File: config.mk
export PLATFORM = ihp-sg13g2
export DESIGN_NAME = shifter_pipe
export DESIGN_NICKNAME = d
export VERILOG_FILES = /design/src/rtl/shifter_pipe.sv
export SDC_FILE = /design/constraint.sdc
export NUM_CORES = 1
export LEC_CHECK = 0
export BUFFER_PORTS_ARGS = -buffer_cell sg13g2_buf_4
export CAP_MARGIN = 30
export CORE_MARGIN = 24
export CORE_UTILIZATION = 64
export CTS_CLUSTER_SIZE = 8
export DETAILED_ROUTE_END_ITERATION = 10
export HOLD_SLACK_MARGIN = 0.08
export MAX_ROUTING_LAYER = Metal4
export PLACE_DENSITY = 0.84
export SYNTH_ARGS = -nofsm -noshare
export SYNTH_HDL_FRONTEND = slang
export SYNTH_SLANG_ARGS = --single-unit
File: constraint.sdc
create_clock -name clk_i -period 1.9 [get_ports clk_i]
set_clock_uncertainty 0.05 [all_clocks]
set_input_delay 0.285 -clock clk_i [delete_from_list [all_inputs] [get_ports clk_i]]
set_output_delay 0.285 -clock clk_i [all_outputs]
set_load 0.03 [all_outputs]
File: src/rtl/shifter_pipe.sv
// Pipelined barrel shifter (SLL/SRL/SRA/ROL/ROR) with elastic valid/ready stages.
// Also reports the last bit shifted or rotated out on carry_o.
module shifter_pipe #(
   parameter int  DATA_W  = 64,
   parameter int  STAGES  = 2,
   localparam int SHAMT_W = $clog2(DATA_W)
) (
   input  logic               clk_i,
   input  logic               rst_n_i,
   input  logic               in_valid_i,
   output logic               in_ready_o,
   input  logic [2:0]         mode_i,
   input  logic [SHAMT_W-1:0] shamt_i,
   input  logic [DATA_W-1:0]  data_i,
   output logic               out_valid_o,
   input  logic               out_ready_i,
   output logic [DATA_W-1:0]  data_o,
   output logic               carry_o
);

   localparam logic [2:0] M_SLL = 3'b000;
   localparam logic [2:0] M_SRL = 3'b001;
   localparam logic [2:0] M_SRA = 3'b010;
   localparam logic [2:0] M_ROL = 3'b100;
   localparam logic [2:0] M_ROR = 3'b101;
   localparam logic [DATA_W-1:0] ONE = {{(DATA_W-1){1'b0}}, 1'b1};

   typedef struct packed {
      logic [2:0]         mode;
      logic [SHAMT_W-1:0] sh;
      logic               carry;
      logic [DATA_W-1:0]  data;
   } pl_t;

   // Last log level (inclusive) handled before register stage s; s = -1 gives -1.
   function automatic int lvl_hi(input int s);
      if (STAGES == 0) return SHAMT_W - 1;
      return (SHAMT_W * (s + 1) + STAGES - 1) / STAGES - 1;
   endfunction

   // One log level: shift by 2^k when shamt bit k is set. The carry left behind by
   // the highest applied level is the overall last bit out, so it is simply overwritten.
   function automatic pl_t level_op(input pl_t p, input int k);
      pl_t                r;
      logic [SHAMT_W-1:0] sh_k;
      int                 amt;
      r    = p;
      amt  = 1 << k;
      sh_k = p.sh >> k;
      if (sh_k[0]) begin
         case (p.mode)
            M_SLL: begin
               r.data  = p.data << amt;
               r.carry = |(p.data & (ONE << (DATA_W - amt)));
            end
            M_SRL: begin
               r.data  = p.data >> amt;
               r.carry = |(p.data & (ONE << (amt - 1)));
            end
            M_SRA: begin
               r.data  = $signed(p.data) >>> amt;
               r.carry = |(p.data & (ONE << (amt - 1)));
            end
            M_ROL: begin
               r.data  = (p.data << amt) | (p.data >> (DATA_W - amt));
               r.carry = |(p.data & (ONE << (DATA_W - amt)));
            end
            M_ROR: begin
               r.data  = (p.data >> amt) | (p.data << (DATA_W - amt));
               r.carry = |(p.data & (ONE << (amt - 1)));
            end
            default: r = p;
         endcase
      end
      return r;
   endfunction

   pl_t in_pl;
   assign in_pl = {mode_i, shamt_i, 1'b0, data_i};

   if (STAGES == 0) begin : g_comb
      pl_t res;
      always_comb begin
         res = in_pl;
         for (int k = 0; k < SHAMT_W; k++) res = level_op(res, k);
      end
      assign out_valid_o = in_valid_i;
      assign in_ready_o  = out_ready_i;
      assign data_o      = res.data;
      assign carry_o     = res.carry;
   end else begin : g_pipe
      pl_t               src  [STAGES];
      pl_t               pl_d [STAGES];
      pl_t               pl_q [STAGES];
      logic [STAGES-1:0] vld_q;
      logic [STAGES-1:0] up_vld;
      logic [STAGES:0]   rdy;

      always_comb begin
         src[0]    = in_pl;
         up_vld[0] = in_valid_i;
         for (int s = 1; s < STAGES; s++) begin
            src[s]    = pl_q[s-1];
            up_vld[s] = vld_q[s-1];
         end
         for (int s = 0; s < STAGES; s++) begin
            pl_d[s] = src[s];
            for (int k = 0; k < SHAMT_W; k++) begin
               if (k > lvl_hi(s - 1) && k <= lvl_hi(s)) pl_d[s] = level_op(pl_d[s], k);
            end
         end
         // A stage may load when it is empty or its content moves on this cycle.
         rdy[STAGES] = out_ready_i;
         for (int s = STAGES - 1; s >= 0; s--) rdy[s] = ~vld_q[s] | rdy[s+1];
      end

      always_ff @(posedge clk_i or negedge rst_n_i) begin
         if (!rst_n_i) begin
            vld_q <= '0;
            for (int s = 0; s < STAGES; s++) pl_q[s] <= '0;
         end else begin
            for (int s = 0; s < STAGES; s++) begin
               if (rdy[s]) begin
                  vld_q[s] <= up_vld[s];
                  if (up_vld[s]) pl_q[s] <= pl_d[s];
               end
            end
         end
      end

      assign in_ready_o  = rdy[0];
      assign out_valid_o = vld_q[STAGES-1];
      assign data_o      = pl_q[STAGES-1].data;
      assign carry_o     = pl_q[STAGES-1].carry;
   end

endmodule

* Yosys cells after proc, flatten, opt, wreduce, memory -nomap -nowiden
Index checks and enable logic that the tools add are counted.
** Cells by class
- Equality and inequality tests :: 24
- Multiplexer cells :: 12
- Bitwise operators :: 15
- Reductions and logical operators :: 8
** Operators by type and width (number)
- one-hot mux 65 bit (5 select lines) :: 6
- 2-to-1 mux 65 bit :: 3
- 2-to-1 mux 68 bit :: 1
- 2-to-1 mux 67 bit :: 1
- 2-to-1 mux 66 bit :: 1
- bitwise OR 48 x 64 -> 64 bit :: 1
- bitwise OR 56 x 64 -> 64 bit :: 1
- bitwise OR 60 x 64 -> 64 bit :: 1
- bitwise OR 62 x 64 -> 64 bit :: 1
- bitwise OR 63 x 64 -> 64 bit :: 1
- bitwise OR 64 x 1 -> 64 bit :: 1
- bitwise OR 64 x 16 -> 64 bit :: 1
- bitwise OR 64 x 2 -> 64 bit :: 1
- bitwise OR 64 x 32 -> 64 bit :: 1
- bitwise OR 64 x 4 -> 64 bit :: 1
- bitwise OR 64 x 8 -> 64 bit :: 1
- equality test 3 bit, second input constant :: 12
- equality test 3 x 1 -> 1 bit, second input constant :: 6
- equality test 3 x 2 -> 1 bit, second input constant :: 6
- logical NOT 3 bit :: 6
- AND reduction 2 bit :: 2
- inverter 1 bit :: 2
- bitwise OR 1 bit :: 2
** Storage, ports and cells
- Register bits after elaboration :: 141
- Output and inout bits :: 67
- Logic and storage cells :: 67

* Depth between registers and ports, before layout
Gate-level depths: netlist (run 1).
- Depth after elaboration :: 9
- Gate-level depth with buffers :: 12
- Mapped depth without buffers :: 7

* Worst setup path before layout (run 1)
No wires, ideal clock.
- Path type :: input-to-reg
- From :: input mode_i[0]
- To :: register g_pipe.pl_q[89] in the netlist's numbering
- Library setup time :: 0.127 ns
- Arrival time :: 1.382 ns
- Data required time :: 1.723 ns
- Slack :: 0.341 ns
- Stages on the path :: 11
- Path buffers :: 4
- Cell sequence :: buf_8 buf_16 o21ai_1 buf_4 nand2_2 buf_8 a221oi_1 nand4_1 nor2b_1 a221oi_1 a22oi_1
** Between the ends
- Word-level cells in the longest chain between the ends :: 9
- Elaborated cells between the ends (all ways) :: 25
** Ends and longest elaborated chain
- start: declaration :: line 12 : input logic [2:0] mode_i,
- equality test 3 bit, or another cell as far along :: line 51 : case (p.mode)
- one-hot mux 65 bit (5 select lines) :: line 51
- 2-to-1 mux 66 bit :: line 50 : if (sh_k[0]) begin
- bitwise OR 62 x 64 -> 64 bit / bitwise OR 64 x 2 -> 64 bit (equally long branches) :: line 69, 65
- one-hot mux 65 bit (5 select lines) :: line 51
- 2-to-1 mux 67 bit :: line 50
- bitwise OR 60 x 64 -> 64 bit / bitwise OR 64 x 4 -> 64 bit (equally long branches) :: line 69, 65
- one-hot mux 65 bit (5 select lines) :: line 51
- 2-to-1 mux 68 bit * :: line 50
- end signal: indexed assignment :: line 125 : if (up_vld[s]) pl_q[s] <= pl_d[s];
- end: declaration :: line 94 : pl_t pl_q [STAGES];
Every way passes the cells marked *; elsewhere a longest branch is shown, timed or not.
A chain may end at the register's enable or synchronous reset.

* Worst setup path in the final report (run 1)
- From :: register g_pipe.pl_q[145] in the netlist's numbering
- To :: register g_pipe.pl_q (netlist bit data_o[28])
** Between the ends
- Word-level cells in the longest chain between the ends :: 9
- Elaborated cells between the ends (all ways) :: 24
** Ends and longest elaborated chain (line)
- equality test 3 bit, or another cell as far along :: 51
- one-hot mux 65 bit (5 select lines) :: 51
- 2-to-1 mux 65 bit :: 50
- bitwise OR 48 x 64 -> 64 bit / bitwise OR 64 x 16 -> 64 bit (equally long branches) :: 69, 65
- one-hot mux 65 bit (5 select lines) :: 51
- 2-to-1 mux 65 bit :: 50
- bitwise OR 64 x 32 -> 64 bit :: 65, 69
- one-hot mux 65 bit (5 select lines) :: 51
- 2-to-1 mux 65 bit * :: 50
Marked as above.

==> out/summary.md, run 1 <==
The run finished, with violations left. The checks that failed: max-fanout violations, negative setup slack. The first routing iteration left 5287 violations. In the final layout, the multi-input gates occupy 21100 sq um. The fmax is 524 MHz, and the cell count after synthesis is 2842. Clock root buffer: sg13g2_buf_8.

The run gives 23600 as the number of global-route vias before repair. The clock reaches the later pin of the worst-skew pair after 0.38 ns. Of all nets on the critical path, the largest fanout is 8.

The post-synthesis register bit count was 138; the first-pass GRT wire length was 174000 microns. During I/O placement, the number of pins put on the boundary was 144. For this run, the post-layout net count is 3211. The final routed wire length divided by cell count is 36.9 microns, and the stage delay of the slowest cell on the critical path is 0.25 ns.

In this run the deepest clock path goes through 3 buffers. Traced cell by cell, the critical path runs through buf_2 > buf_1 > buf_2 > buf_2 > nand2b_1 > a21oi_1 > a221oi_1 > o21ai_1 > mux2_1 > a221oi_1 > a221oi_1. Number of H-tree branching levels: 5. The final standard cell utilization of the core is 0.736, and the residual antenna-violating net count after detailed routing is 0.

For this design the ratio of total power to cell area is 422 nW/um^2. The share of power burned in the clock network is 0.234. Among all stages on the critical path, the largest delay is contributed by sg13g2_a221oi_1. The switching share of total power was 0.378.

After global routing the overflow that remains totals 0. Clock tree synthesis inserted a total of 49 buffers. For the number of antenna violations at the first check in global routing, the log shows 0.

For the max-slew violation count, the log shows 0. In this run the static leakage power is 1090 nW. The die outline area is 76000 sq um, and the share of the cycle needed by the critical path after routing is 1.01.

The max-fanout violation count is 1, and the total chip power is 0.0158 W. The tools report the number of well taps as 0. The tools report the peak supply drop as 9150 uV.

The cell-internal power is 0.00980 W, and the signed area change from the synthesized netlist to the final layout is 12.6%. The sequential cells in the finished layout cover a total of 6760 sq um. The floorplan has 59 rows.

In this run the horizontal extent of the chip is 276 microns. The library cell used most frequently in the layout, excluding fill and tap cells, is sg13g2_buf_1. The logs give 0 for the antenna diode instance count and 2.10 ns for the arrival time of data at the critical path endpoint. The switching power came out at 0.00596 W. The critical path is of the flop to flop type.

The logs give -0.0101 ns for the worst setup margin and 2919 for the net count of the mapped netlist. The total of fill cells in the finished design is 2427, and the largest net degree at the start of global routing is 17. The pin slew with the least headroom to its limit was 0.375 ns.

For this run, the detailed router's first-pass iteration total came to 6. The part of the total power dissipated in sequential elements was 0.349. The overall die height came out at 276 microns. Sum of routed wire length over all layers: 116000 microns. In this run the worst hold path is classified as input port to flop.

Summed over all nets, the half-perimeter wirelength after detailed placement is 92600 microns. In the routed design, unresolved DRC markers number 0. In the layout the commonest cells are 443 x sg13g2_buf_1, 359 x sg13g2_a221oi_1, 329 x sg13g2_o21ai_1, 281 x sg13g2_nand2_1, 232 x sg13g2_a21oi_1.

In the routed layout, each cell is associated on average with a via count of 8.39. The logs give 0.850 for the worst max-slew margin expressed relative to the limit and 0.416 for the share of total power in combinational logic. Of all cell types, the one taking the most synthesized area is sg13g2_dfrbpq_1.

By area the synthesized netlist is led by sg13g2_dfrbpq_1 20%, sg13g2_a221oi_1 16%, sg13g2_o21ai_1 9.0%. The smallest clock period supported by the final layout is computed as 1.91 ns. The layout cell share with drive strength beyond 1 came out at 0.114.

The run gives 0.266 as the global-route usage over all layers. TritonCTS built the clock tree. The final RePlAce weighted congestion is 0.851. The logs give 0.654 for the effective utilization at floorplan and 1 for the count of synthesis-stage warnings from yosys.

The tools report the sequential-to-total area share from yosys stat as 0.204. In the final timing run, aggregate negative setup slack is -0.0101 ns. The routed layout has 26400 vias.

Clock-pin slew was measured on the worst setup and hold paths at 0.03 ns. In this run the standard cell core region covers 50700 sq um. During placement, the flow inserted port buffers numbering 143.

The logs give 2.09 ns for the required time at the endpoint of the critical path and 0 for the count of final hold-check violations. The tool flagged a number of max-cap violations equal to 0. The synthesized netlist contains 34 unique library cells. Sink count of the clock tree: 138. STA classifies the critical path startpoint as a flop. The total setup violations reported at the end of the flow was 1; the average cell area after synthesis was 11.7 sq um. In this run the cell area of the synthesized design comes to 33200 sq um.

The share of the synthesized area in the top cell type is 0.204. The tools report the endpoint kind of the worst setup timing path as a flop. Final hold analysis gives a worst-case slack of 0.129 ns.
[state kept, by name, summed over array words and instances, names as in the netlist]
signal / count
carry_o: 1
data_o: 64
g_pipe.vld_q: 2
g_pipe.pl_q: 71
[area by class of cell]
class / count / share of cell area
Multi-Input combinational cell: 2070 / 0.565
Timing Repair Buffer: 736 / 0.192
Sequential cell: 138 / 0.181
Clock buffer: 49 / 0.0403
Inverter: 139 / 0.0204
Clock inverter: 10 / 0.00146
[timing repair]
item / in CTS / in global routing
endpoints found under the setup margin: 0 / 44
setup buffers: 0 / 15
resized for setup: 0 / 22
hold buffers: 4 / 0
hold endpoints to repair: 4 / 0
[per-layer routing]
layer / routed length, microns / global-route usage / vias to the layer above / share of wire
Metal2: 42400 / 0.452 / 11700 / 0.37
Metal3: 52000 / 0.308 / 3763 / 0.45
Metal4: 21700 / 0.0257 / 0 / 0.19
Metal5: 0 / - / - / 0
Metal1: - / - / 10900 / -
[Yosys cell counts]
master             n
sg13g2_nand2_2     4
sg13g2_o21ai_1   329
sg13g2_nand3b_1    7
sg13g2_mux4_1      1
sg13g2_nand3_1    79
sg13g2_nand4_1    15
sg13g2_buf_2     117
sg13g2_dfrbpq_1  138
sg13g2_nand2b_1   59
sg13g2_nor2b_2     2
sg13g2_a221oi_1  359
sg13g2_nor4_1      4
sg13g2_or2_1      46
sg13g2_or4_1       1
sg13g2_inv_1     136
sg13g2_and2_1     81
sg13g2_buf_4      54
sg13g2_or3_1      11
sg13g2_and4_1      1
sg13g2_nor2_1    228
sg13g2_a21oi_1   233
sg13g2_nor2b_1    35
sg13g2_nor3_1     46
sg13g2_inv_2       3
sg13g2_nand2b_2    1
sg13g2_nor2_2      2
sg13g2_mux2_1     74
sg13g2_buf_16      2
sg13g2_buf_1     302
sg13g2_a21o_1     57
sg13g2_and3_1      7
sg13g2_buf_8      20
sg13g2_a22oi_1   106
sg13g2_nand2_1   282
[per-stage QoR]
| step | worst slack [ns] | cell area, sq um | std cells |
|---|---|---|---|
| 2_1_floorplan | 0.341 | 33200 | 2842 |
| 3_3_place_gp | -0.0319 | 35500 | 3063 |
| 3_5_place_dp | -0.0213 | 35500 | 3064 |
| 4_1_cts | 0.0224 | 37200 | 3127 |
| 5_1_grt | -0.00187 | 37400 | 3142 |
| 6_report | -0.0101 | 37400 | 3142 |
[critical path: cells and delay by family (launching register included)]
kind,cells,cell delay (ns)
compound gates,5,0.68
simple gates,1,0.08
mux,1,0.15
flops,1,0.22
buf+inv,4,0.59
[power groups by stage]
stage | Combinational (W) | Sequential (W) | Clock, W
after global routing | 0.00688 | 0.00555 | 0.00379
final | 0.00656 | 0.00551 | 0.00369
after detailed placement | 0.00612 | 0.00548 | 0
after CTS | 0.00620 | 0.00546 | 0.00365
after global placement | 0.00599 | 0.00547 | 0
after floorplan | 0.00436 | 0.00502 | 0
[worst paths after layout]
kind                                       start  slack, ns  cells after the start         endpoint
worst min-delay path                  data_i[11]       0.13                      3  g_pipe.pl_q[85]
worst max register to register  g_pipe.pl_q[145]      -0.01                     11       data_o[28]
worst min register to register        data_o[33]       0.24                      2       data_o[33]
worst max-delay path            g_pipe.pl_q[145]      -0.01                     11       data_o[28]
min in group asynchronous                rst_n_i       0.22                      2        data_o[6]
max in group asynchronous                rst_n_i       1.11                      3  g_pipe.pl_q[99]
[kinds of logic after synthesis]
family / after synthesis / synth area share
DFF: 138 / 0.204
AOI/OAI and AO/OA: 1084 / 0.367
buffers and inverters: 634 / 0.162
muxes: 75 / 0.0416
and+or+nand+nor: 911 / 0.226
(Power assumes the default switching activity.)
==> run 2: changes to the inputs <==
Settings changed: CORE_UTILIZATION 64 to 40, PLACE_DENSITY 0.84 to default.
==> run 2 against run 1 <==
The flow finishes with violations (max-fanout violations). Hold slack got worse by 0.018 ns. Total power increased by 8.4%. Combinational power about the same. Utilization decreased by 27 points. Critical endpoint is now data_o[20]. Highest routed layer unchanged.
==> out/summary.md, run 2 (synthesis gave the netlist of run 1 again) <==
The total congestion overflow after global routing was 0 (unchanged); the total setup violations reported at the end of the flow was 0 (-1). STA classifies the critical path startpoint as a flop. The final routed wire length divided by cell count is 38.3 microns (+3.6%). The sink count of the clock tree was 138 (unchanged). The path with the worst hold slack has its endpoint at g_pipe.pl_q[143]. The number of global-route vias before repair is 23700 (+0.82%), and the post-detailed-route DRC marker count is 0 (unchanged). Master of the slowest instance on the critical path: sg13g2_and2_1. The flip-flop count of the largest register after layout is 71 (unchanged). The worst setup margin was 0.0306 ns (+0.0407 ns); the final net count was 3251 (+1.2%). The max-slew violation count is 0 (unchanged), and the number of well taps is 0 (unchanged). Clock tree synthesis selected as its root buffer the cell sg13g2_buf_16. The leakage power came out at 2910 nW (+170%). The stage delay of the slowest cell on the critical path came out at 0.37 ns (+0.12 ns). Setup repair after global routing left no endpoint under its margin. The tools report the number of maximum-capacitance constraint violations as 0 (unchanged). The port buffer count works out to 143 (unchanged).

The worst reg-to-reg setup slack was 0.03 ns (+0.04 ns); the number of cells on the worst reg-to-reg path was 8 (-3). The logs give 1 (unchanged) for the max-fanout violation count and 0 (unchanged) for the number of antenna violations at the first check in global routing. The overall die width was 336 microns (+22%); the layout cell share with drive strength beyond 1 was 0.111 (-0.00269). Number of vias after detailed routing: 25100 (-4.8%). Sum of routed wire length over all layers: 122000 microns (+4.9%). The run gives 0.829 (-2.6%) as the final RePlAce weighted congestion. The share of the cycle needed by the critical path after routing works out to 0.984 (-0.0214). For the fmax, the log shows 535 MHz (+2.2%). Worst setup path category: flop to flop.

Compared with the post-synthesis result, the final layout area differs by 15.2%. The run gives 81600 sq um (+61%) as the total core area. The beginning of the worst hold path is shamt_i[4].

Post-DP HPWL: 100000 microns (+8.3%). The tools report the antenna diode instance count as 0 (unchanged). The arrival time of data at the critical path endpoint is 1.97 ns (-0.13 ns). The run gives 0.406 (-0.248) as the effective utilization at floorplan. Register containing the most flip-flops in the final layout: g_pipe.pl_q. The largest net degree at the start of global routing came out at 17 (unchanged).

The number of vias per cell after detailed routing came out at 7.89 (-6.0%). The endpoint of the lowest-slack register-to-register path was data_o[20]. The required time at the endpoint of the critical path is 2.00 ns (-0.09 ns), and the residual antenna-violating net count after detailed routing is 0 (unchanged). The hold-critical path depth came out at 3 (unchanged). For the final standard cell utilization of the core, the log shows 0.468 (-0.268). The top-level I/O count is 144 (unchanged), and the die outline area is 113000 sq um (+49%).

The worst-path maximum fanout works out to 8 (unchanged). The first-iteration detailed-routing DRC count was 3188 (-40%); the final instance area was 38200 sq um (+2.4%). The tools report the number of buffers on the longest clock path as 3 (unchanged). The pin slew with the least headroom to its limit came out at 0.574 ns (+0.198 ns). STA classifies the critical path endpoint as a flop. The overall die height is 336 microns (+22%). TritonCTS built the clock tree. The post-layout minimum cycle time is 1.87 ns (-0.0407 ns), and the number of buffers added by the clock tree synthesis step is 49 (unchanged).

The worst max-slew margin expressed relative to the limit was 0.771 (-0.0791); the total number of placement rows was 75 (+27%). CTS clock-pin slew for the worst setup and hold paths: 0.02 ns (about the same). In the layout the commonest cells are 490 x sg13g2_buf_1, 359 x sg13g2_a221oi_1, 329 x sg13g2_o21ai_1, 282 x sg13g2_nand2_1, 232 x sg13g2_a21oi_1. The tools report the count of final hold-check violations as 0 (unchanged).

The checks that failed: max-fanout violations. Peak supply drop: 15200 uV (+66%). The number of H-tree branching levels came out at 5 (unchanged).

For the pre-CTS worst setup slack, the log shows -0.140 ns (-0.119 ns). The count of TritonRoute iterations in the first routing pass is 6 (unchanged), and the first-pass GRT wire length is 179000 microns (+2.9%). Worst-skew pair later-pin latency: 0.30 ns (-0.08 ns).

Leaving out fill and tap cells, the most frequent cell in the layout is sg13g2_buf_1. The type of the worst min-delay path was input port to flop. The flow ran to the end, but the final reports show violations. The tools report the start of the worst register-to-register path as g_pipe.pl_q[146]. The total of fill cells in the finished design was 5168 (+110%); the ratio of total power to cell area was 447 nW/um^2 (+5.9%). The tools report the global-route usage over all layers as 0.189 (-0.0767). The signal on the critical path passes through inv_2 > buf_1 > buf_1 > and2_1 > a221oi_1 > nor2_1 > o21ai_1 > a221oi_1.

The placed cell area was 35900 sq um (+0.90%). The final hold slack was 0.110 ns (-0.0183 ns).
run 2: what timing repair did:
item,CTS,global route
hold endpoints to repair,2,0
setup buffers,0,4
resized for setup,0,14
setup endpoints to repair,0,32
hold buffers,2,0
run 2: stage by stage:
| step | power [W] | cells | setup TNS, ns |
|---|---|---|---|
| finish | 0.0171 | 3182 | 0 |
| global placement | 0.0117 | 3117 | -0.288 |
| detailed placement | 0.0117 | 3117 | -0.357 |
| global route | 0.0177 | 3182 | 0 |
| floorplan | 0.00938 | 2842 | 0 |
| CTS | 0.0168 | 3178 | 0 |
run 2: final cells by class:
class,instances,area (sq um),share of cell area
clock buffer,49,2220,0.0581
clock inverter,10,54.4,0.00142
inverter,139,762,0.0199
multi-input combinational,2070,21100,0.551
sequential,138,6770,0.177
timing repair buffer,776,7350,0.192
run 2: per-layer routing:
metal / up-vias / track usage / wire length [microns]
Metal5: - / - / 0
Metal4: 0 / 0.0174 / 16300
Metal3: 2424 / 0.234 / 58200
Metal2: 11700 / 0.304 / 47300
Metal1: 11000 / - / -
run 2: worst max-delay path: cells and delay by family, from the launching register on:
kind	cells	cell delay [ns]
flops	1	0.27
simple gates	2	0.49
buf+inv	3	0.43
compound gates	3	0.50
run 2: power by group:
part           internal [W]  switching [W]  total, W
registers           0.00487       0.000616   0.00549
logic               0.00242        0.00411   0.00653
clock network       0.00375        0.00132   0.00507
total                0.0110        0.00605    0.0171
run 2: how the worst max path moves through the flow:
stage                     startpoint              end  slack, ns  cells after the start
floorplan                  mode_i[0]  g_pipe.pl_q[89]       0.34                     11
global placement           mode_i[1]  g_pipe.pl_q[86]      -0.12                     11
detailed placement         mode_i[1]  g_pipe.pl_q[78]      -0.14                     11
CTS                 g_pipe.pl_q[146]        data_o[8]       0.01                      8
global route        g_pipe.pl_q[146]        data_o[1]      0.003                      9
finish              g_pipe.pl_q[146]       data_o[20]       0.03                      8
==> run 3: changes to the inputs <==
Settings changed: ABC_AREA from default to 1.
==> run 3 against run 2 <==
Cell count up 6.9%. Global-route usage down 2.5 points. Via count shrank 10%. The flow still finishes with violations (max-fanout violations). Routed wire length decreased by 19%. Area after synthesis shrank 4.8%. Sequential power is 3% lower. Non-clock buffer count shrank 192. Clock power about the same. Maximum frequency is 0.50% higher. First-iteration DRC count fell by 31%. Synthesized cell count increased by 8.6%.
==> out/summary.md, run 3 <==
The number of maximum-capacitance constraint violations came out at 0 (unchanged). First-pass GRT wire length: 151000 microns (-16%). The part of the total power dissipated in sequential elements was 0.332 (+0.011); the cell-internal power was 0.0107 W (-3.3%).

For the number of buffers added by the clock tree synthesis step, the log shows 49 (unchanged). STA classifies the critical path endpoint as a flop. In the synthesized netlist, the cells that appear most often are 887 x sg13g2_nand2_1, 578 x sg13g2_nand3_1, 358 x sg13g2_nor2_1. The total number of placement rows is 73 (-2.7%), and the switching power is 0.00544 W (-10%). The run gives 0 ns (unchanged) as the final setup TNS.

The number of global-route vias before repair is 21900 (-7.8%), and the CTS clock-pin slew for the worst setup and hold paths is 0.02 ns (about the same). The top cell types in the final layout, fill and taps aside, are 886 x sg13g2_nand2_1, 578 x sg13g2_nand3_1, 358 x sg13g2_nor2_1, 355 x sg13g2_buf_1, 248 x sg13g2_a21oi_1. The fmax is 538 MHz (+0.50%), and the final routed wire length divided by cell count is 29.1 microns (-24%). The overall die height is 329 microns (-2.1%), and the total congestion overflow after global routing is 0 (unchanged). The final RePlAce weighted congestion came out at 0.730 (-12%). The master of the slowest instance on the critical path was sg13g2_buf_1. The post-DP HPWL was 83000 microns (-17%).

The clock root buffer was sg13g2_buf_16. The worst-path maximum fanout is 5 (-3), and the peak supply drop is 27800 uV (+84%). Setup repair after global routing could not meet its margin everywhere. The switching share of total power was 0.338 (-0.0163). The tools report the max-slew violation count as 0 (unchanged). The count of TritonRoute iterations in the first routing pass was 5 (-1). The ratio of total power to cell area is 443 nW/um^2 (-0.94%). The global-route usage over all layers was 0.164 (-0.0253). The average cell area after synthesis was 10.2 sq um (-12%); the signed area change from the synthesized netlist to the final layout was 15.2% (about the same).

The startpoint kind of the worst setup timing path was a flop. The cell type group with the largest total delay on the critical path was simple AND/OR/NAND/NOR gates. Stage delay of the slowest cell on the critical path: 0.23 ns (-0.14 ns). The post-layout minimum cycle time is 1.86 ns (-0.00936 ns).

Sorting the synthesized cells by area gives the leading types as sg13g2_dfrbpq_1 21%, sg13g2_nand2_1 20%, sg13g2_nand3_1 17%. The sequential-to-total area share from yosys stat is 0.214 (+0.0103). The number of vias per cell after detailed routing is 6.64 (-16%). The tools report the largest net degree at the start of global routing as 17 (unchanged). The run finished, with violations left. The total setup violations reported at the end of the flow is 0 (unchanged), and the area of the mapped netlist is 31600 sq um (-4.8%). The overall die width is 329 microns (-2.1%).

Arrival time of data at the critical path endpoint: 2.00 ns (+0.03 ns). For the antenna diode instance count, the log shows 0 (unchanged). The layout cell share with drive strength beyond 1 works out to 0.0999 (-0.0113). The tightest min-delay check is of the input port to flop type. The critical path is of the flop to flop type. The tools report the distinct cell type count after synthesis as 29 (-15%). The tools report the final hold slack as 0.119 ns (+0.00872 ns). TritonCTS built the clock tree. Total core area: 77500 sq um (-5.1%). Summed over all instances, the cell type with the most area after synthesis is sg13g2_dfrbpq_1. The total chip power was 0.0161 W (-5.7%); the number of buffers on the longest clock path was 3 (unchanged). The pin slew with the least headroom to its limit is 0.363 ns (-0.211 ns), and the post-detailed-route DRC marker count is 0 (unchanged). The tools report the net count of the mapped netlist as 3163 (+8.4%). Register containing the most flip-flops in the final layout: g_pipe.pl_q. The number of well taps is 0 (unchanged).

The port buffer count is 143 (unchanged), and the number of buffer and inverter stages on the critical path is 3 (unchanged). The share of the cycle needed by the critical path after routing came out at 0.979 (-0.00493). The number of antenna violations at the first check in global routing came out at 0 (unchanged).

The tools report the sum of routed wire length over all layers as 99100 microns (-19%). The leakage power is 2730 nW (-6.2%). The final net count is 3471 (+6.8%). The run gives 108000 sq um (-4.1%) as the die outline area. The most common cell in the synthesized netlist is sg13g2_nand2_1.

Share of the synthesized area in the top cell type: 0.214 (+0.0103). First-iteration detailed-routing DRC count: 2204 (-31%). The worst-skew pair later-pin latency was 0.30 ns (about the same). The cell count after synthesis was 3086 (+8.6%); the post-synthesis register bit count was 138 (unchanged). Number of vias after detailed routing: 22600 (-10%). The residual antenna-violating net count after detailed routing is 0 (unchanged), and the worst max-slew margin expressed relative to the limit is 0.855 (+0.0841).

Effective utilization at floorplan: 0.408 (+0.00119). The tools report the max-fanout violation count as 1 (unchanged). The top-level I/O count came out at 144 (unchanged). The final reports fail on max-fanout violations. The commonest register cell after synthesis is sg13g2_dfrbpq_1.

For the share of power burned in the clock network, the log shows 0.316 (+0.019). The run gives 1 (unchanged) as the count of synthesis-stage warnings from yosys. The count of final hold-check violations came out at 0 (unchanged).

Commonest non-fill, non-tap cell in the layout: sg13g2_nand2_1. The number of H-tree branching levels came out at 5 (unchanged). The share of total power in combinational logic is 0.352 (-0.030). Traced cell by cell, the critical path runs through nor2_2 > buf_4 > inv_4 > nor2_1 > buf_1 > a21oi_1 > nand3_1 > nand3_1 > nand3_1 > nand2_1 > o21ai_1 > nand2_1 > nand2_1. The flip-flop count of the largest register after layout was 71 (unchanged); the required time at the endpoint of the critical path was 2.04 ns (+0.04 ns).

The run gives 138 (unchanged) as the sink count of the clock tree. Total of fill cells in the finished design: 4989 (-3.5%).
-- run 3: changes by cell type after synthesis, moves of 32 or more --
cell	delta
sg13g2_nor2_1	+130
sg13g2_and2_1	-73
sg13g2_a22oi_1	-98
sg13g2_or2_1	-46
sg13g2_a221oi_1	-359
sg13g2_buf_1	-92
sg13g2_buf_2	-57
sg13g2_buf_4	-32
sg13g2_o21ai_1	-204
sg13g2_nand3_1	+499
sg13g2_mux2_1	-74
sg13g2_nand2_1	+605
-- run 3: per-layer routing --
metal	track usage	routed length [microns]	vias up
Metal5	-	0	-
Metal4	0.00895	9470	0
Metal1	-	-	10800
Metal2	0.278	43400	10400
Metal3	0.196	46300	1394
-- run 3: timing repair --
item                                    CTS  global route
endpoints found under the hold margin     3             0
hold buffers                              3             0
endpoints found under the setup margin    0            30
gates resized for setup                   0             4
setup buffers                             0             8
-- run 3: final timing paths --
kind | start | endpoint | slack, ns | depth (start not counted)
setup / recovery | g_pipe.pl_q[145] | data_o[9] | 0.04 | 13
hold / removal | out_ready_i | g_pipe.vld_q[1] | 0.12 | 2
setup reg to reg | g_pipe.pl_q[145] | data_o[9] | 0.04 | 13
hold reg to reg | data_o[3] | data_o[3] | 0.24 | 2
max in group asynchronous | rst_n_i | g_pipe.pl_q[112] | 1.01 | 3
min in group asynchronous | rst_n_i | data_o[55] | 0.20 | 1
-- run 3: cell families (layout without fill, tap and decap cells) --
logic type	Yosys count	count (layout)	synth area share
simple gates	1997	1997	0.506
buf+inv	480	796	0.133
compound gates	471	471	0.147
flops	138	138	0.214
-- run 3: per-stage QoR --
| stage | cell area (sq um) | cells | utilization | worst slack, ns |
|---|---|---|---|---|
| global route | 36400 | 3402 | 0.470 | -0.00987 |
| global placement | 34000 | 3332 | 0.439 | -0.0407 |
| floorplan | 31600 | 3086 | - | 0.436 |
| detailed placement | 34000 | 3332 | 0.439 | -0.0975 |
| CTS | 36300 | 3394 | 0.469 | 0.0491 |
| finish | 36400 | 3402 | 0.470 | 0.0400 |
-- run 3: power by group through the flow --
stage	clock network [W]	registers (W)	logic, W
final	0.00508	0.00535	0.00568
after global routing	0.00527	0.00541	0.00621
after CTS	0.00511	0.00534	0.00556
after detailed placement	0	0.00536	0.00552
after global placement	0	0.00535	0.00546
after floorplan	0	0.00504	0.00393
-- run 3: area by class of cell --
| type | count | area [sq um] | area share |
|---|---|---|---|
| Clock buffer | 49 | 2220 | 0.0611 |
| Timing Repair Buffer | 584 | 5790 | 0.159 |
| Multi-Input combinational cell | 2468 | 20600 | 0.567 |
| Sequential cell | 138 | 6760 | 0.186 |
| Inverter | 153 | 934 | 0.0257 |
| Clock inverter | 10 | 54.4 | 0.00150 |
